===== src/rtl/sccb_pkg.sv =====
`default_nettype none
// ============================================================================
// Module   : sccb_pkg
// Brief    : Shared state encoding and constants for the SCCB responder.
// Revision : 1.0
// ============================================================================
package sccb_pkg;

    typedef enum logic [2:0] {
        IDLE    = 3'd0,
        ID      = 3'd1,
        SUBADDR = 3'd2,
        DATA    = 3'd3,
        READ    = 3'd4,
        IGNORE  = 3'd5
    } sccb_state_e;

    localparam logic [3:0] SCCB_BIT_LAST = 4'd8;
    localparam logic [7:0] SCCB_READ_BIT = 8'h01;

    function automatic logic [7:0] sccb_read_id(input logic [7:0] write_id);
        return write_id | SCCB_READ_BIT;
    endfunction

endpackage
`default_nettype wire


===== src/rtl/sccb_slave_responder_if.sv =====
`default_nettype none
// ============================================================================
// Module   : sccb_slave_responder_if
// Brief    : SCCB pad signals plus the register-side write/lookup port.
// Revision : 1.0
// ============================================================================
interface sccb_slave_responder_if;
    logic       SIOC;
    logic       SIOD_in;
    logic       SIOD_out;
    logic       SIOD_oe;
    logic       wr_valid;
    logic [7:0] wr_addr;
    logic [7:0] wr_data;
    logic [7:0] rd_addr;
    logic [7:0] rd_data;
    logic       busy;

    modport slave (
        input  SIOC, SIOD_in, rd_data,
        output SIOD_out, SIOD_oe, wr_valid, wr_addr, wr_data, rd_addr, busy
    );

    modport master (
        output SIOC, SIOD_in, rd_data,
        input  SIOD_out, SIOD_oe, wr_valid, wr_addr, wr_data, rd_addr, busy
    );
endinterface
`default_nettype wire


===== src/rtl/sccb_line_sync.sv =====
`default_nettype none
// ============================================================================
// Module   : sccb_line_sync
// Brief    : SIOC/SIOD synchroniser with SIOC edge and start/stop detection.
// Revision : 1.0
// ============================================================================
module sccb_line_sync #(
    parameter int SYNC_STAGES = 2
) (
    input  wire  clk,
    input  wire  reset,
    input  wire  sioc,
    input  wire  siod,
    output logic sioc_rise,
    output logic sioc_fall,
    output logic start_det,
    output logic stop_det,
    output logic siod_s
);

    logic [SYNC_STAGES-1:0] sioc_sync_q;
    logic [SYNC_STAGES-1:0] siod_sync_q;
    logic                   sioc_prev_q;
    logic                   siod_prev_q;
    logic                   sioc_s;

    // Flops reset to 1 to match an idle, pulled-up bus.
    always_ff @(posedge clk or negedge reset) begin
        if (!reset) begin
            sioc_sync_q <= '1;
            siod_sync_q <= '1;
            sioc_prev_q <= 1'b1;
            siod_prev_q <= 1'b1;
        end else begin
            sioc_sync_q <= {sioc_sync_q[SYNC_STAGES-2:0], sioc};
            siod_sync_q <= {siod_sync_q[SYNC_STAGES-2:0], siod};
            sioc_prev_q <= sioc_sync_q[SYNC_STAGES-1];
            siod_prev_q <= siod_sync_q[SYNC_STAGES-1];
        end
    end

    assign sioc_s    = sioc_sync_q[SYNC_STAGES-1];
    assign siod_s    = siod_sync_q[SYNC_STAGES-1];
    assign sioc_rise =  sioc_s & ~sioc_prev_q;
    assign sioc_fall = ~sioc_s &  sioc_prev_q;
    assign start_det =  sioc_s & sioc_prev_q &  siod_prev_q & ~siod_s;
    assign stop_det  =  sioc_s & sioc_prev_q & ~siod_prev_q &  siod_s;

endmodule
`default_nettype wire


===== src/rtl/sccb_slave_responder.sv =====
`default_nettype none
// ============================================================================
// Module   : sccb_slave_responder
// Brief    : SCCB register target; 3-phase writes, 2-phase reads.
//            Define SCCB_ACK_DRIVE_EN to drive bit 8 low on matched phases.
// Revision : 1.0
// ============================================================================
module sccb_slave_responder
    import sccb_pkg::*;
#(
    parameter logic [7:0] DEVICE_ID   = 8'h42,
    parameter int         SYNC_STAGES = 2
) (
    input  wire                   clk,
    input  wire                   reset,
    sccb_slave_responder_if.slave bus
);

    logic        sioc_rise, sioc_fall, start_det, stop_det, siod_s;
    sccb_state_e state_q;
    logic [3:0]  cnt_q;
    logic [7:0]  rx_q;
    logic [7:0]  tx_q;
    logic        out_q, oe_q, wr_valid_q, busy_q;
    logic [7:0]  wr_addr_q, wr_data_q, rd_addr_q;
    logic [7:0]  w_byte;
    logic        w_ack;

    sccb_line_sync #(.SYNC_STAGES(SYNC_STAGES)) u_sync (
        .clk       (clk),
        .reset     (reset),
        .sioc      (bus.SIOC),
        .siod      (bus.SIOD_in),
        .sioc_rise (sioc_rise),
        .sioc_fall (sioc_fall),
        .start_det (start_det),
        .stop_det  (stop_det),
        .siod_s    (siod_s)
    );

    assign w_byte = {rx_q[6:0], siod_s};

`ifdef SCCB_ACK_DRIVE_EN
    // rx_q holds the full ID byte once the counter has reached the NA bit.
    assign w_ack = (cnt_q == SCCB_BIT_LAST) &&
                   ((state_q == SUBADDR) || (state_q == DATA) ||
                    ((state_q == ID) && ((rx_q == DEVICE_ID) ||
                                         (rx_q == sccb_read_id(DEVICE_ID)))));
`else
    assign w_ack = 1'b0;
`endif

    always_ff @(posedge clk or negedge reset) begin
        if (!reset) begin
            state_q    <= IDLE;
            cnt_q      <= 4'd0;
            rx_q       <= 8'h00;
            tx_q       <= 8'h00;
            out_q      <= 1'b1;
            oe_q       <= 1'b0;
            wr_valid_q <= 1'b0;
            wr_addr_q  <= 8'h00;
            wr_data_q  <= 8'h00;
            rd_addr_q  <= 8'h00;
            busy_q     <= 1'b0;
        end else begin
            wr_valid_q <= 1'b0;
            if (stop_det) begin
                state_q <= IDLE;
                busy_q  <= 1'b0;
                oe_q    <= 1'b0;
                out_q   <= 1'b1;
                cnt_q   <= 4'd0;
            end else if (start_det) begin
                state_q <= ID;
                busy_q  <= 1'b1;
                oe_q    <= 1'b0;
                out_q   <= 1'b1;
                cnt_q   <= 4'd0;
            end else if (sioc_rise && (state_q inside {ID, SUBADDR, DATA, READ})) begin
                if (cnt_q < SCCB_BIT_LAST) rx_q <= w_byte;
                if (cnt_q == 4'd7) begin
                    if (state_q == SUBADDR) rd_addr_q <= w_byte;
                    if (state_q == DATA) begin
                        wr_addr_q  <= rd_addr_q;
                        wr_data_q  <= w_byte;
                        wr_valid_q <= 1'b1;
                    end
                end
                if (cnt_q == SCCB_BIT_LAST) begin
                    cnt_q <= 4'd0;
                    case (state_q)
                        ID: begin
                            if (rx_q == DEVICE_ID) begin
                                state_q <= SUBADDR;
                            end else if (rx_q == sccb_read_id(DEVICE_ID)) begin
                                state_q <= READ;
                                tx_q    <= bus.rd_data;
                            end else begin
                                state_q <= IGNORE;
                            end
                        end
                        SUBADDR: state_q <= DATA;
                        default: state_q <= IGNORE;
                    endcase
                end else begin
                    cnt_q <= cnt_q + 4'd1;
                end
            end else if (sioc_fall) begin
                if ((state_q == READ) && (cnt_q != SCCB_BIT_LAST)) begin
                    oe_q  <= 1'b1;
                    out_q <= tx_q[7];
                    tx_q  <= {tx_q[6:0], 1'b0};
                end else if (w_ack) begin
                    oe_q  <= 1'b1;
                    out_q <= 1'b0;
                end else begin
                    oe_q  <= 1'b0;
                    out_q <= 1'b1;
                end
            end
        end
    end

    assign bus.SIOD_out = out_q;
    assign bus.SIOD_oe  = oe_q;
    assign bus.wr_valid = wr_valid_q;
    assign bus.wr_addr  = wr_addr_q;
    assign bus.wr_data  = wr_data_q;
    assign bus.rd_addr  = rd_addr_q;
    assign bus.busy     = busy_q;

endmodule
`default_nettype wire


===== src/flat_wrapper.sv =====
// flat-port wrapper written by rule: the top's interface ports become plain ports
module sccb_slave_responder_flat import sccb_pkg::*;
#(
    parameter logic [7:0] DEVICE_ID   = 8'h42,
    parameter int         SYNC_STAGES = 2
)
  (clk, reset, bus_SIOC, bus_SIOD_in, bus_rd_data, bus_SIOD_out, bus_SIOD_oe, bus_wr_valid, bus_wr_addr, bus_wr_data, bus_rd_addr, bus_busy);
  sccb_slave_responder_if bus_i ();
  input  wire clk;
  input  wire reset;
  input wire logic [$bits(bus_i.SIOC)-1:0] bus_SIOC;
  input wire logic [$bits(bus_i.SIOD_in)-1:0] bus_SIOD_in;
  input wire logic [$bits(bus_i.rd_data)-1:0] bus_rd_data;
  output wire logic [$bits(bus_i.SIOD_out)-1:0] bus_SIOD_out;
  output wire logic [$bits(bus_i.SIOD_oe)-1:0] bus_SIOD_oe;
  output wire logic [$bits(bus_i.wr_valid)-1:0] bus_wr_valid;
  output wire logic [$bits(bus_i.wr_addr)-1:0] bus_wr_addr;
  output wire logic [$bits(bus_i.wr_data)-1:0] bus_wr_data;
  output wire logic [$bits(bus_i.rd_addr)-1:0] bus_rd_addr;
  output wire logic [$bits(bus_i.busy)-1:0] bus_busy;
  assign bus_i.SIOC = bus_SIOC;
  assign bus_i.SIOD_in = bus_SIOD_in;
  assign bus_i.rd_data = bus_rd_data;
  assign bus_SIOD_out = bus_i.SIOD_out;
  assign bus_SIOD_oe = bus_i.SIOD_oe;
  assign bus_wr_valid = bus_i.wr_valid;
  assign bus_wr_addr = bus_i.wr_addr;
  assign bus_wr_data = bus_i.wr_data;
  assign bus_rd_addr = bus_i.rd_addr;
  assign bus_busy = bus_i.busy;
  sccb_slave_responder #(.DEVICE_ID(DEVICE_ID), .SYNC_STAGES(SYNC_STAGES)) u_core (.clk(clk), .reset(reset), .bus(bus_i));
endmodule

===== config.mk =====
export PLATFORM = asap7
export DESIGN_NAME = sccb_slave_responder_flat
export DESIGN_NICKNAME = d
export VERILOG_FILES = /design/src/rtl/sccb_pkg.sv /design/src/rtl/sccb_slave_responder_if.sv /design/src/rtl/sccb_line_sync.sv /design/src/rtl/sccb_slave_responder.sv /design/src/flat_wrapper.sv
export SDC_FILE = /design/constraint.sdc
export NUM_CORES = 1
export LEC_CHECK = 0
export ABC_AREA = 1
export BUFFER_PORTS_ARGS = -buffer_cell BUFx2_ASAP7_75t_R
export CORE_ASPECT_RATIO = 1.1
export CORE_MARGIN = 1
export CORE_UTILIZATION = 35
export CORNER = WC
export DETAILED_ROUTE_END_ITERATION = 8
export HOLD_SLACK_MARGIN = 2.0
export PLACE_DENSITY = 0.63
export RECOVER_POWER = 100
export SLEW_MARGIN = 10
export SYNTH_ARGS = -nofsm -noshare
export SYNTH_HDL_FRONTEND = slang
export SYNTH_SLANG_ARGS = --single-unit

===== constraint.sdc =====
# times in ps, capacitances in fF
create_clock -name clk -period 560 [get_ports clk]
set_input_delay 84 -clock clk [delete_from_list [all_inputs] [get_ports clk]]
set_output_delay 84 -clock clk [all_outputs]
set_load 10 [all_outputs]

Word level (Yosys, flattened, before mapping) --
Cells that the tools add are included.
Operators by class: $add $sub $neg 1, order comparisons 1, equal/unequal tests 14, multiplexer cells 35, bitwise operators 13, reduce and logical (&&, ||, !) cells 15
Operator list (count):
- $mux W8 | 7
- $mux W1 | 18
- $eq A8 B7 Y1 const B | 2
- $mux W4 | 4
- $mux W3 | 5
- $reduce_and A5 Y1 | 2
- $reduce_bool A3 Y1 | 3
- $reduce_and A8 Y1 | 1
- $and A1 B1 Y1 | 7
- $eq A3 B2 Y1 const B | 2
- $ne A2 B2 Y1 const B | 3
- $not A1 Y1 | 6
- $pmux W3 S2 | 1
- $reduce_bool A2 Y1 | 3
- $add A4 B1 Y4 const B | 1
- $eq A4 B3 Y1 const B | 1
- $eq A4 B4 Y1 const B | 1
- $lt A4 B4 Y1 const B | 1
- $ne A4 B4 Y1 const B | 1
- $reduce_and A2 Y1 | 2
- $reduce_and A4 Y1 | 1
- $reduce_bool A4 Y1 | 1
- $eq A3 B1 Y1 const B | 1
- $eq A3 B3 Y1 const B | 1
- 3 further kinds | 4
Storage, ports and cells: flip-flop bits (word level) 57, input port bits 12, logic and storage cells 94

Longest topological paths before layout --
Gate-level depths: netlist of the first run.
depth in word-level cells 8, mapped depth 9

Modules after synthesis --
From an unflattened synthesis of the first run, not the netlist that was laid out.
Second synthesis, totals: cells, all modules 321, area, all modules 44.950 µm²
By module, submodules not included:
- sccb_slave_responder | times used 1, cells an instance 301, area an instance 41.466 µm², sequential area each 19.333 µm²
- sccb_line_sync | times used 1, cells an instance 20, area an instance 3.485 µm², sequential area each 2.274 µm²

Worst setup path before layout of the first run --
Ideal clock, no wire load.
path kind reg2reg, from reg u_core.u_sync.siod_sync_q[1], to reg u_core.tx_q[0], setup time 36.9 ps, arrival time 419.9 ps, required time 523.1 ps, path slack 103.2 ps, cell stages (with the launch flop) 8, period minus slack after synthesis 456.8 ps, cells stage by stage DFFASRHQNx1 -> INVx6 -> NAND2x2 -> AOI21x1 -> NOR3x2 -> AOI21x1 -> NAND2x1 -> NAND2x1
Between the ends: word-level cells in the longest chain between the ends 4
Ends and longest elaborated chain:
- start: declaration | RTL line sccb_line_sync.sv:22 | logic [SYNC_STAGES-1:0] siod_sync_q;
- start signal: assignment | RTL line sccb_line_sync.sv:36 | siod_sync_q <= {siod_sync_q[SYNC_STAGES-2:0], siod};
- $not A1 Y1 | RTL line sccb_line_sync.sv:46 | assign start_det = sioc_s & sioc_prev_q & siod_prev_q & ~siod_s;
- $and A1 B1 Y1 | RTL line sccb_line_sync.sv:46
- $not A1 Y1 (no line)
- $reduce_and A8 Y1 (no line) *
- end signal: assignment | RTL line sccb_slave_responder.sv:98 | tx_q <= bus.rd_data;
- end signal: assignment | RTL line sccb_slave_responder.sv:113 | tx_q <= {tx_q[6:0], 1'b0};
- end: declaration | RTL line sccb_slave_responder.sv:23 | logic [7:0] tx_q;
Every way passes the cells marked *; elsewhere a longest branch is shown, timed or not. A chain may end at the register's enable or synchronous reset.

Worst setup path in the final report of the first run --
from reg u_core.cnt_q[0], to reg u_core.wr_addr_q[2], in the netlist u_core.bus.wr_addr[2]
Between the ends: word-level cells in the longest chain between the ends 2
Ends and longest elaborated chain:
- start: declaration | RTL line sccb_slave_responder.sv:21 | logic [3:0] cnt_q;
- start signal: assignment | RTL line sccb_slave_responder.sv:107 | cnt_q <= cnt_q + 4'd1;
- $eq A4 B3 Y1 | RTL line sccb_slave_responder.sv:82 | if (cnt_q == 4'd7) begin
- $reduce_and A5 Y1 (no line)
- end signal: assignment | RTL line sccb_slave_responder.sv:85 | wr_addr_q <= rd_addr_q;
- end: declaration | RTL line sccb_slave_responder.sv:25 | logic [7:0] wr_addr_q, wr_data_q, rd_addr_q;
No other way between the ends.

==> impl_metrics.csv, run 1 <==
group,metric,value,unit
cts,htreeDepth,3,
floorplan,die_y,13.6,um
cts,cts_buffers,9,
sta,max_slew.worst_pin.slew,287,ps
route,ant_nets,0,
route,vias_per_cell,5.46,
cts,post-cts-setup-buffers,0,
route,via_count,2764,
floorplan,die_area,171,um2
global_route,grt_pass1_vias,2647,
worst_setup_path,critPathSlowestCell,"DFFASRHQNx1",
sta,finalCritPeriodShare,0.890,
outcome,status,"finished clean",
route,drt_pass1_iterations,2,
finish,n_fill_cell,621,
worst_setup_path,critPathTopFamily,"simple AND/OR/NAND/NOR gates",
yosys,synth_top_area_frac,0.502,
power,leakagePower,509,nW
yosys,postSynthCellCount,313,
floorplan,die_x,12.6,um
yosys,ys_types,29,
yosys,ys_top_cells_by_count,"INVx1, DFFASRHQNx1, NOR2x1, NAND2x1, AO21x1",
floorplan,initial_core_util,0.361,
sta,slew_headroom,0.103,
worst_setup_path,end_kind,"register",
worst_setup_path,max_stage_delay,100,ps
sta,setup_viol,0,
route,drc,0,
flow_run,drv_cap,0,
sta,drv_slew,0,
yosys,syn_area_per_cell,0.138,um2
yosys,yosysWarningCount,1,
min_path,hold_path_end,"u_core.u_sync.sioc_sync_q[0]",
finish,syn_to_final_growth,21.6,%
yosys,post-synth-top-count-cell,"INVx1",
floorplan,rows,42,
sta,max_freq,2010,MHz
cts,cts.sinks,57,
worst_setup_path,critPathRequiredTime,620,ps
yosys,ys_seq_area_frac,0.502,
cts,cts_hold_buf,2,
worst_setup_path,startpoint_type,"register",
worst_setup_path,path_max_fanout,33,
finish,area.sequential,21.6,um2
worst_setup_path,r2r_cells,8,
global_route,grt_start_max_net_pins,41,
global_route,grt_use_total,0.0544,
floorplan,ios,40,
yosys,synth_seq_cells,57,
finish,antenna_cells,0,
worst_setup_path,path_depth,8,
placement,hpwl,533,um
yosys,synth_top_flop_cell,"DFFASRHQNx1",
sta,period_needed,498,ps
placement,io_buffers,39,
finish,nets,429,
route,wire_per_inst,1.41,um
worst_setup_path,path_cells,"INVx1, NAND2x1, NOR2x1, NAND2x1, INVx1, NAND2x2, BUFx5, AO21x1",
worst_setup_path,path_class,"reg2reg",
cts,cts_tree,"done",
placement,place.gp.congestion,0.516,
worst_setup_path,path_buf_inv,3,
yosys,netlist_top_cells_area,"DFFASRHQNx1, NOR2x1, NAND2x1",
sta,finalHoldViolCount,0,
route,drt_iter0_markers,53,
power,vdd_ir_drop_max,2230,uV
min_path,hold_path_class,"in2reg",
floorplan,core,119,um2
power,power_density,5690,nW/um2
cts,path_clk_slew,30,ps
min_path,worstHoldStart,"bus_SIOC",
sta,fin_tns_setup,0,ps
cts,clock_path_buffers,2,
worst_setup_path,reg2reg_to,"u_core.bus.wr_addr[2]",
worst_setup_path,r2r_slack,62,ps
finish,multiInputGateArea,17.8,um2
yosys,synth_top_cell_by_area,"DFFASRHQNx1",
sta,fin_skew,6.24,ps
global_route,grt-ovfl-total,0,
cts,cts_root_buffer,"BUFx4",
global_route,grt_pass1_wl,1.21,mm
cts,clkLatencyLatePin,89,ps
sta,rsz0062_at_grt,"no",
yosys,netlist_area,43.1,um2
power,total_power,0.000298,W
route,finalWirelength,713,um
min_path,whs_path_depth,2,
yosys,synth_async_sr_flop_share,1.00,
worst_setup_path,crit_arrival,558,ps
finish,drive_above_1_share,0.197,
cts,cts_resized,0,
worst_setup_path,r2r_start,"u_core.cnt_q[0]",
[per-layer routing]
| metal | GRT usage | wire length [um] | vias to the layer above |
|---|---|---|---|
| M4 | 0.0207 | 60 | 24 |
| M7 | 0 | 0 | - |
| M5 | 0.0222 | 23 | 0 |
| M1 | - | - | 1100 |
| M2 | 0.112 | 269 | 1532 |
| M3 | 0.111 | 359 | 108 |
| M6 | 0 | 0 | 0 |
[worst max path at each step]
| stage | startpoint | end |
|---|---|---|
| floorplan | u_core.u_sync.siod_sync_q[1] | u_core.tx_q[0] |
| global placement | u_core.u_sync.siod_sync_q[1] | u_core.state_q[0] |
| detailed placement | u_core.u_sync.siod_sync_q[1] | u_core.bus.SIOD_out |
| CTS | u_core.u_sync.siod_sync_q[1] | u_core.bus.SIOD_out |
| global route | u_core.cnt_q[0] | u_core.bus.wr_addr[5] |
| finish | u_core.cnt_q[0] | u_core.bus.wr_addr[2] |
[cells in the final DEF, fill, tap and decap left out, types with 2 or more instances in the layout]
cell,Yosys,layout
INVx1,61,63
DFFASRHQNx1,57,57
TIEHIx1,1,57
NOR2x1,56,56
BUFx2,5,45
NAND2x1,41,43
AO21x1,28,28
OAI21x1,23,23
OA21x2,11,11
BUFx4,0,9
AND3x1,3,3
AND2x2,3,3
BUFx10,0,3
AOI21x1,2,2
INVx3,0,2
[report_power, final]
group          internal [W]  total (W)  switching [W]
combinational     0.0000390   0.000105      0.0000656
clock             0.0000432  0.0000790      0.0000357
sequential        0.0000945   0.000114      0.0000190
total              0.000177   0.000298       0.000120
[stage by stage]
stage | cell area, um2 | hold WS, ps | util | worst slack [ps] | instances
after floorplan | 45.5 | 41.2 | - | 103 | 369
after global routing | 52.3 | 14.1 | 0.438 | 40.1 | 506
final | 52.3 | 19.7 | 0.438 | 61.7 | 506
after detailed placement | 50.5 | 67.8 | 0.423 | 94.9 | 488
after CTS | 52.5 | 16.7 | 0.440 | 88.8 | 506
after global placement | 50.5 | 67.8 | 0.423 | 97.3 | 488
[sequential cells by signal, indices dropped and copies added, names as in the netlist, 2 cells and up]
register                   cells
u_core.u_sync.sioc_sync_q      2
u_core.bus.rd_addr             8
u_core.cnt_q                   4
u_core.bus.wr_addr             8
u_core.u_sync.siod_sync_q      2
u_core.bus.wr_data             8
u_core.rx_q                    8
u_core.state_q                 3
u_core.tx_q                    8
[final cells by class]
type,count,share of cell area
clock inverters,3,0.00446
repair buffers,45,0.0635
clock buffers,13,0.0306
multi-input cells,183,0.339
flip-flops and latches,57,0.413
inverters,64,0.0549
tie cells,57,0.0476
well taps,84,0.0468
[kinds of logic after synthesis]
kind of cell,share of synthesized area
AND/OR/NAND/NOR,0.247
buffers and inverters,0.0820
AO/OA/AOI/OAI,0.165
flip-flops,0.502
XOR/XNOR,0.00373
other,0.00102
Note: power is estimated with default switching activity, not from simulation.
==> inputs of run 2 (changes only) <==
--- a/config.mk
+++ b/config.mk
@@ -5,7 +5,6 @@
 export SDC_FILE = /design/constraint.sdc
 export NUM_CORES = 1
 export LEC_CHECK = 0
-export ABC_AREA = 1
 export BUFFER_PORTS_ARGS = -buffer_cell BUFx2_ASAP7_75t_R
 export CORE_ASPECT_RATIO = 1.1
 export CORE_MARGIN = 1
@@ -13,7 +12,7 @@
 export CORNER = WC
 export DETAILED_ROUTE_END_ITERATION = 8
 export HOLD_SLACK_MARGIN = 2.0
-export PLACE_DENSITY = 0.63
+export PLACE_DENSITY = 0.64
 export RECOVER_POWER = 100
 export SLEW_MARGIN = 10
 export SYNTH_ARGS = -nofsm -noshare
==> run 2 against run 1 <==
- cell count fell by 9.3%
- power fell by 30%
- die area fell by 3.8%
- global-route usage fell by 0.072 points
- largest cell class unchanged
- critical endpoint is now u_core.bus.wr_addr[5]
- wire length fell by 4.6%
- highest routed layer unchanged
==> impl_metrics.csv, run 2 <==
group,metric,value,unit
outcome,status,"finished clean",
cts,cts_resized,0,
finish,mostFrequentLayoutCells,"DFFASRHQNx1, TIEHIx1, INVx1",
sta,slew_headroom,0.0136,
route,ant_nets,0,
yosys,postSynthCellCount,275,
global_route,grt_use_m2,0.123,
floorplan,initial_core_util,0.362,
placement,hpwl,496,um
cts,cts_buffers,9,
cts,path_clk_slew,28,ps
route,wire_per_inst,1.48,um
flow_run,drv_cap,0,
yosys,post-synth-top-count-cell,"DFFASRHQNx1",
finish,nets,385,
placement,postPlaceCellArea,47.6,um2
power,total_power,0.000207,W
floorplan,ios,40,
power,power.internal,0.000140,W
sta,fin_tns_setup,0,ps
sta,max_slew.worst_pin.slew,316,ps
worst_setup_path,end_kind,"register",
cts,clock_path_buffers,2,
cts,htreeDepth,3,
yosys,ys_top_cells_by_count,"DFFASRHQNx1, INVx1, OA21x2, NAND2x1, OR3x1",
cts,post-cts-setup-buffers,0,
yosys,ys_seq_area_frac,0.525,
worst_setup_path,path_class,"reg2reg",
route,drt_pass1_iterations,3,
cts,cts_root_buffer,"BUFx4",
yosys,synth_top_cell_by_area,"DFFASRHQNx1",
yosys,netlist_area,41.1,um2
global_route,m3_usage,0.101,
global_route,busiest_layer,"M2",
min_path,whs_path_depth,2,
sta,fin_skew,6.24,ps
worst_setup_path,path_max_fanout,24,
power,clockPowerShare,0.375,
power,leakagePower,524,nW
worst_setup_path,startpoint_type,"register",
global_route,m4_usage,0.0225,
route,drt_iter0_markers,73,
sta,drv_slew,0,
floorplan,die_area,165,um2
finish,antenna_cells,0,
worst_setup_path,r2r_slack,88,ps
global_route,grt_pass1_vias,2539,
placement,place.gp.congestion,0.514,
cts,cts_hold_buf,2,
power,vdd_ir_drop_max,1130,uV
yosys,syn_area_per_cell,0.150,um2
route,finalWirelength,680,um
worst_setup_path,crit_arrival,531,ps
sta,rsz0062_at_grt,"no",
route,drc,0,
finish,drive_above_1_share,0.324,
power,power_density,4190,nW/um2
finish,fin_cells,459,
power,seqPwrFrac,0.439,
global_route,grt_start_max_net_pins,45,
power,total_switching_power,0.0000670,W
cts,cts.sinks,57,
finish,fin_area,49.4,um2
global_route,grt-ovfl-total,0,
sta,max_freq,2120,MHz
sta,finalHoldViolCount,0,
cts,clkLatencyLatePin,87,ps
yosys,ys_types,33,
route,via_count,2618,
route,vias_per_cell,5.70,
worst_setup_path,critPathRequiredTime,618,ps
power,combPwrFrac,0.186,
placement,io_buffers,39,
yosys,synth_seq_cells,57,
floorplan,core,114,um2
yosys,synth_top_flop_cell,"DFFASRHQNx1",
sta,finalCritPeriodShare,0.843,
yosys,synth_async_sr_flop_share,1.00,
finish,syn_to_final_growth,20.1,%
global_route,grt_pass1_wl,1.16,mm
floorplan,die_y,13.4,um
floorplan,die_x,12.3,um
placement,dp_cells,442,
yosys,yosysWarningCount,1,
floorplan,rows,41,
sta,period_needed,472,ps
yosys,synth_top_area_frac,0.525,
cts,cts_tree,"done",
power,p_sw_frac,0.324,
yosys,netlist_top_cells_area,"DFFASRHQNx1, OA21x2, NAND2x1",
global_route,grt_use_total,0.0536,
sta,setup_viol,0,
min_path,hold_path_class,"in2reg",
worst_setup_path,r2r_cells,6,
## run 2: cell count changes in the layout (fill, tap and decap cells not counted), sizes merged, moves of 3 or more
cell / delta
NOR2: -51
OA21: +33
AO21: -24
OAI21: -19
INV: -17
OR3: +16
NAND2: -11
AND3: +6
AND2: +4
AOI21: +4
AND5: +3
OR4: +3
XNOR2: +3
## run 2: final cells by class
type                    instances  area, um2
clock buffers                  14       1.75
multi-input cells             153       15.6
clock inverters                 1     0.0729
fillers                       601       64.2
well taps                      82       2.39
tie cells                      57       2.49
repair buffers                 46       3.35
flip-flops and latches         57       21.6
inverters                      49       2.14
## run 2: per-layer routing
layer | routed length, um | share of wire | vias to the layer above
M7 | 0 | 0 | -
M6 | 0 | 0 | 0
M5 | 17 | 0.025 | 0
M4 | 56 | 0.082 | 21
M3 | 317 | 0.47 | 112
M2 | 289 | 0.43 | 1460
M1 | - | - | 1025
## run 2: worst paths after layout
kind                                                    from                      endpoint
worst max-delay path                         u_core.cnt_q[0]         u_core.bus.wr_addr[5]
worst min-delay path                             bus_SIOD_in  u_core.u_sync.siod_sync_q[0]
worst max register to register               u_core.cnt_q[0]         u_core.bus.wr_addr[5]
worst min register to register  u_core.u_sync.siod_sync_q[0]  u_core.u_sync.siod_sync_q[1]
max in group asynchronous                              reset               u_core.cnt_q[3]
min in group asynchronous                              reset         u_core.bus.wr_addr[1]
## run 2: power groups by stage
stage                     clock network [W]  logic [W]  registers [W]
final                             0.0000778  0.0000385      0.0000909
after global routing              0.0000823  0.0000408      0.0000918
after CTS                         0.0000791  0.0000386      0.0000911
after detailed placement                  0  0.0000383      0.0000928
after global placement                    0  0.0000379      0.0000927
after floorplan                           0  0.0000371      0.0000895
## run 2: logic make-up (layout without fill, tap and decap cells)
kind of cell | Yosys count | after routing | share of synthesized area
other | 1 | 57 | 0.00106
buffers and inverters | 64 | 110 | 0.0932
XOR/XNOR | 3 | 3 | 0.0124
AO/OA/AOI/OAI | 65 | 65 | 0.170
flip-flops | 57 | 57 | 0.525
AND/OR/NAND/NOR | 85 | 85 | 0.198
## run 2: stage by stage
step	utilization	setup slack, ps	hold WS [ps]
finish	0.435	87.7	21.9
global route	0.435	70.0	15.5
CTS	0.436	99.4	19.1
detailed placement	0.419	100	67.6
global placement	0.419	108	67.9
floorplan	-	151	41.2
## run 2: worst max-delay path: stages (launching register included)
cell	delay [ps]
DFFASRHQNx1	143
NOR3x2	44
NAND2x1	23
OR5x1	74
BUFx2	80
NAND2x1	37
OA21x2	37
==> inputs of run 3 (changes only) <==
--- a/config.mk
+++ b/config.mk
@@ -5,6 +5,7 @@
 export SDC_FILE = /design/constraint.sdc
 export NUM_CORES = 1
 export LEC_CHECK = 0
+export ABC_AREA = 1
 export BUFFER_PORTS_ARGS = -buffer_cell BUFx2_ASAP7_75t_R
 export CORE_ASPECT_RATIO = 1.1
 export CORE_MARGIN = 1
@@ -12,7 +13,7 @@
 export CORNER = WC
 export DETAILED_ROUTE_END_ITERATION = 8
 export HOLD_SLACK_MARGIN = 2.0
-export PLACE_DENSITY = 0.64
+export PLACE_DENSITY = 0.63
 export RECOVER_POWER = 100
 export SLEW_MARGIN = 10
 export SYNTH_ARGS = -nofsm -noshare
==> constraint.sdc (replaced) <==
# times in ps, capacitances in fF
create_clock -name clk -period 490 [get_ports clk]
set_input_delay 73.5 -clock clk [delete_from_list [all_inputs] [get_ports clk]]
set_output_delay 73.5 -clock clk [all_outputs]
set_load 10 [all_outputs]
==> run 3 against run 2 <==
- utilization rose by 0.99 points
- critical path depth increased by 1
- sequential share of layout area fell by 3.1 points
- design area up 7.5%
- worst hold slack lost 13 ps
- clock power rose by 28%
- combinational power rose to 3.3 times the previous value
- largest power group unchanged
- setup slack lost 58 ps
- count of clock-buffer cells in the layout did not move
- highest routed layer unchanged
- sequential power is 40% higher
- die area grew 3.9%
- wire length rose by 4.6%
==> impl_metrics.csv, run 3 (synthesis gave the netlist of run 1 again) <==
group,metric,value,unit
outcome,status,"finished clean",
route,via_count,2759,
worst_setup_path,max_stage_delay,137,ps
min_path,hold_path_end,"u_core.u_sync.sioc_sync_q[0]",
min_path,worstHoldStart,"bus_SIOC",
route,wl_m3,351,um
floorplan,die_y,13.6,um
floorplan,core,119,um2
worst_setup_path,r2r_cells,7,
sta,max_freq,2170,MHz
sta,hold_slack,8.88,ps
worst_setup_path,crit_arrival,520,ps
route,wl_m2,280,um
power,leakagePower,527,nW
worst_setup_path,critPathSlowestCell,"DFFASRHQNx1",
global_route,grt_pass1_vias,2738,
global_route,grt_pass1_wl,1.22,mm
floorplan,ios,40,
route,drt_iter0_markers,64,
finish,mostFrequentLayoutCells,"INVx1, DFFASRHQNx1, TIEHIx1",
cts,cts.sinks,57,
finish,area.sequential,21.6,um2
floorplan,die_area,171,um2
cts,cts_buffers,9,
finish,final_common_cell,"INVx1",
finish,multiInputGateArea,17.8,um2
min_path,hold_path_class,"in2reg",
worst_setup_path,critPathRequiredTime,550,ps
sta,drv_slew,0,
placement,io_buffers,39,
worst_setup_path,r2r_start,"u_core.u_sync.siod_sync_q[1]",
cts,cts_tree,"done",
power,power_density,6640,nW/um2
sta,period_needed,461,ps
worst_setup_path,r2r_slack,29,ps
worst_setup_path,reg2reg_to,"u_core.bus.SIOD_out",
worst_setup_path,path_cells,"INVx6, NAND2x1, AOI21x1, NOR3x2, BUFx2, INVx1, OA22x2",
cts,path_clk_slew,30,ps
cts,clkLatencyLatePin,90,ps
route,drt_pass1_iterations,2,
sta,rsz0062_at_grt,"no",
sta,max_slew.worst_pin.slew,291,ps
cts,cts_root_buffer,"BUFx4",
cts,cts_resized,0,
finish,syn_to_final_growth,23.4,%
finish,antenna_cells,0,
global_route,grt-ovfl-total,0,
placement,place.gp.congestion,0.532,
finish,n_fill_cell,634,
sta,slew_headroom,0.0900,
route,finalWirelength,711,um
flow_run,drv_cap,0,
sta,fin_skew,6.14,ps
worst_setup_path,end_kind,"register",
global_route,grt_use_total,0.0554,
global_route,grt_start_max_net_pins,42,
sta,setup_viol,0,
finish,drive_above_1_share,0.213,
floorplan,rows,42,
route,vias_per_cell,5.39,
floorplan,die_x,12.6,um
sta,finalCritPeriodShare,0.940,
min_path,whs_path_depth,2,
power,vdd_ir_drop_max,2770,uV
route,wl_m4,56,um
worst_setup_path,startpoint_type,"register",
floorplan,initial_core_util,0.361,
route,wire_per_inst,1.39,um
sta,fin_tns_setup,0,ps
cts,htreeDepth,3,
worst_setup_path,path_class,"reg2reg",
cts,clock_path_buffers,2,
finish,nets,435,
worst_setup_path,path_max_fanout,9,
route,drc,0,
placement,hpwl,531,um
route,ant_nets,0,
sta,finalHoldViolCount,0,
## run 3: worst max path at each step
| stage | endpoint | slack [ps] | from |
|---|---|---|---|
| 2_1_floorplan | u_core.tx_q[0] | 33 | u_core.u_sync.siod_sync_q[1] |
| 3_3_place_gp | u_core.state_q[0] | 51 | u_core.u_sync.siod_sync_q[1] |
| 3_5_place_dp | u_core.state_q[0] | 43 | u_core.u_sync.siod_sync_q[1] |
| 4_1_cts | u_core.state_q[0] | 39 | u_core.u_sync.siod_sync_q[1] |
| 5_1_grt | u_core.bus.SIOD_out | 13 | u_core.u_sync.siod_sync_q[1] |
| 6_report | u_core.bus.SIOD_out | 29 | u_core.u_sync.siod_sync_q[1] |
## run 3: cell type report
| cell class | count | area share |
|---|---|---|
| multi-input cells | 183 | 0.335 |
| repair buffers | 51 | 0.0716 |
| well taps | 84 | 0.0461 |
| inverters | 64 | 0.0543 |
| clock inverters | 2 | 0.00302 |
| tie cells | 57 | 0.0469 |
| clock buffers | 14 | 0.0359 |
| flip-flops and latches | 57 | 0.407 |
## run 3: critical path: cells and delay by family (launching register included)
kind	cells	cell delay (ps)
and+or+nand+nor	2	63
buffers and inverters	3	121
AOI/OAI and AO/OA	2	106
DFF	1	137
## run 3: routing by layer
metal | up-vias | part of all wire | GRT usage
M1 | 1112 | - | -
M2 | 1523 | 0.39 | 0.116
M3 | 99 | 0.49 | 0.110
M4 | 25 | 0.079 | 0.0228
M5 | 0 | 0.031 | 0.0226
M6 | 0 | 0 | 0
M7 | - | 0 | 0
## run 3: through the flow
step,cells,util,total power [W],instance area [um2],setup slack [ps]
3_3_place_gp,494,0.427,0.000254,51.0,51.3
2_1_floorplan,369,-,0.000236,45.5,33.2
6_report,512,0.445,0.000353,53.1,29.3
3_5_place_dp,494,0.427,0.000256,51.0,43.3
5_1_grt,512,0.445,0.000368,53.1,13.5
4_1_cts,512,0.446,0.000356,53.2,39.0
## run 3: repair_timing
action,in CTS,in global routing
hold buffers,2,0
endpoints found under the hold margin,2,0
setup buffers,0,0
## run 3: report_power, final
| part | switching, W | leakage (nW) | internal, W | total [W] |
|---|---|---|---|---|
| clock network | 0.0000404 | 37.6 | 0.0000591 | 0.0000995 |
| logic | 0.0000793 | 373 | 0.0000472 | 0.000127 |
| registers | 0.0000184 | 116 | 0.000108 | 0.000127 |
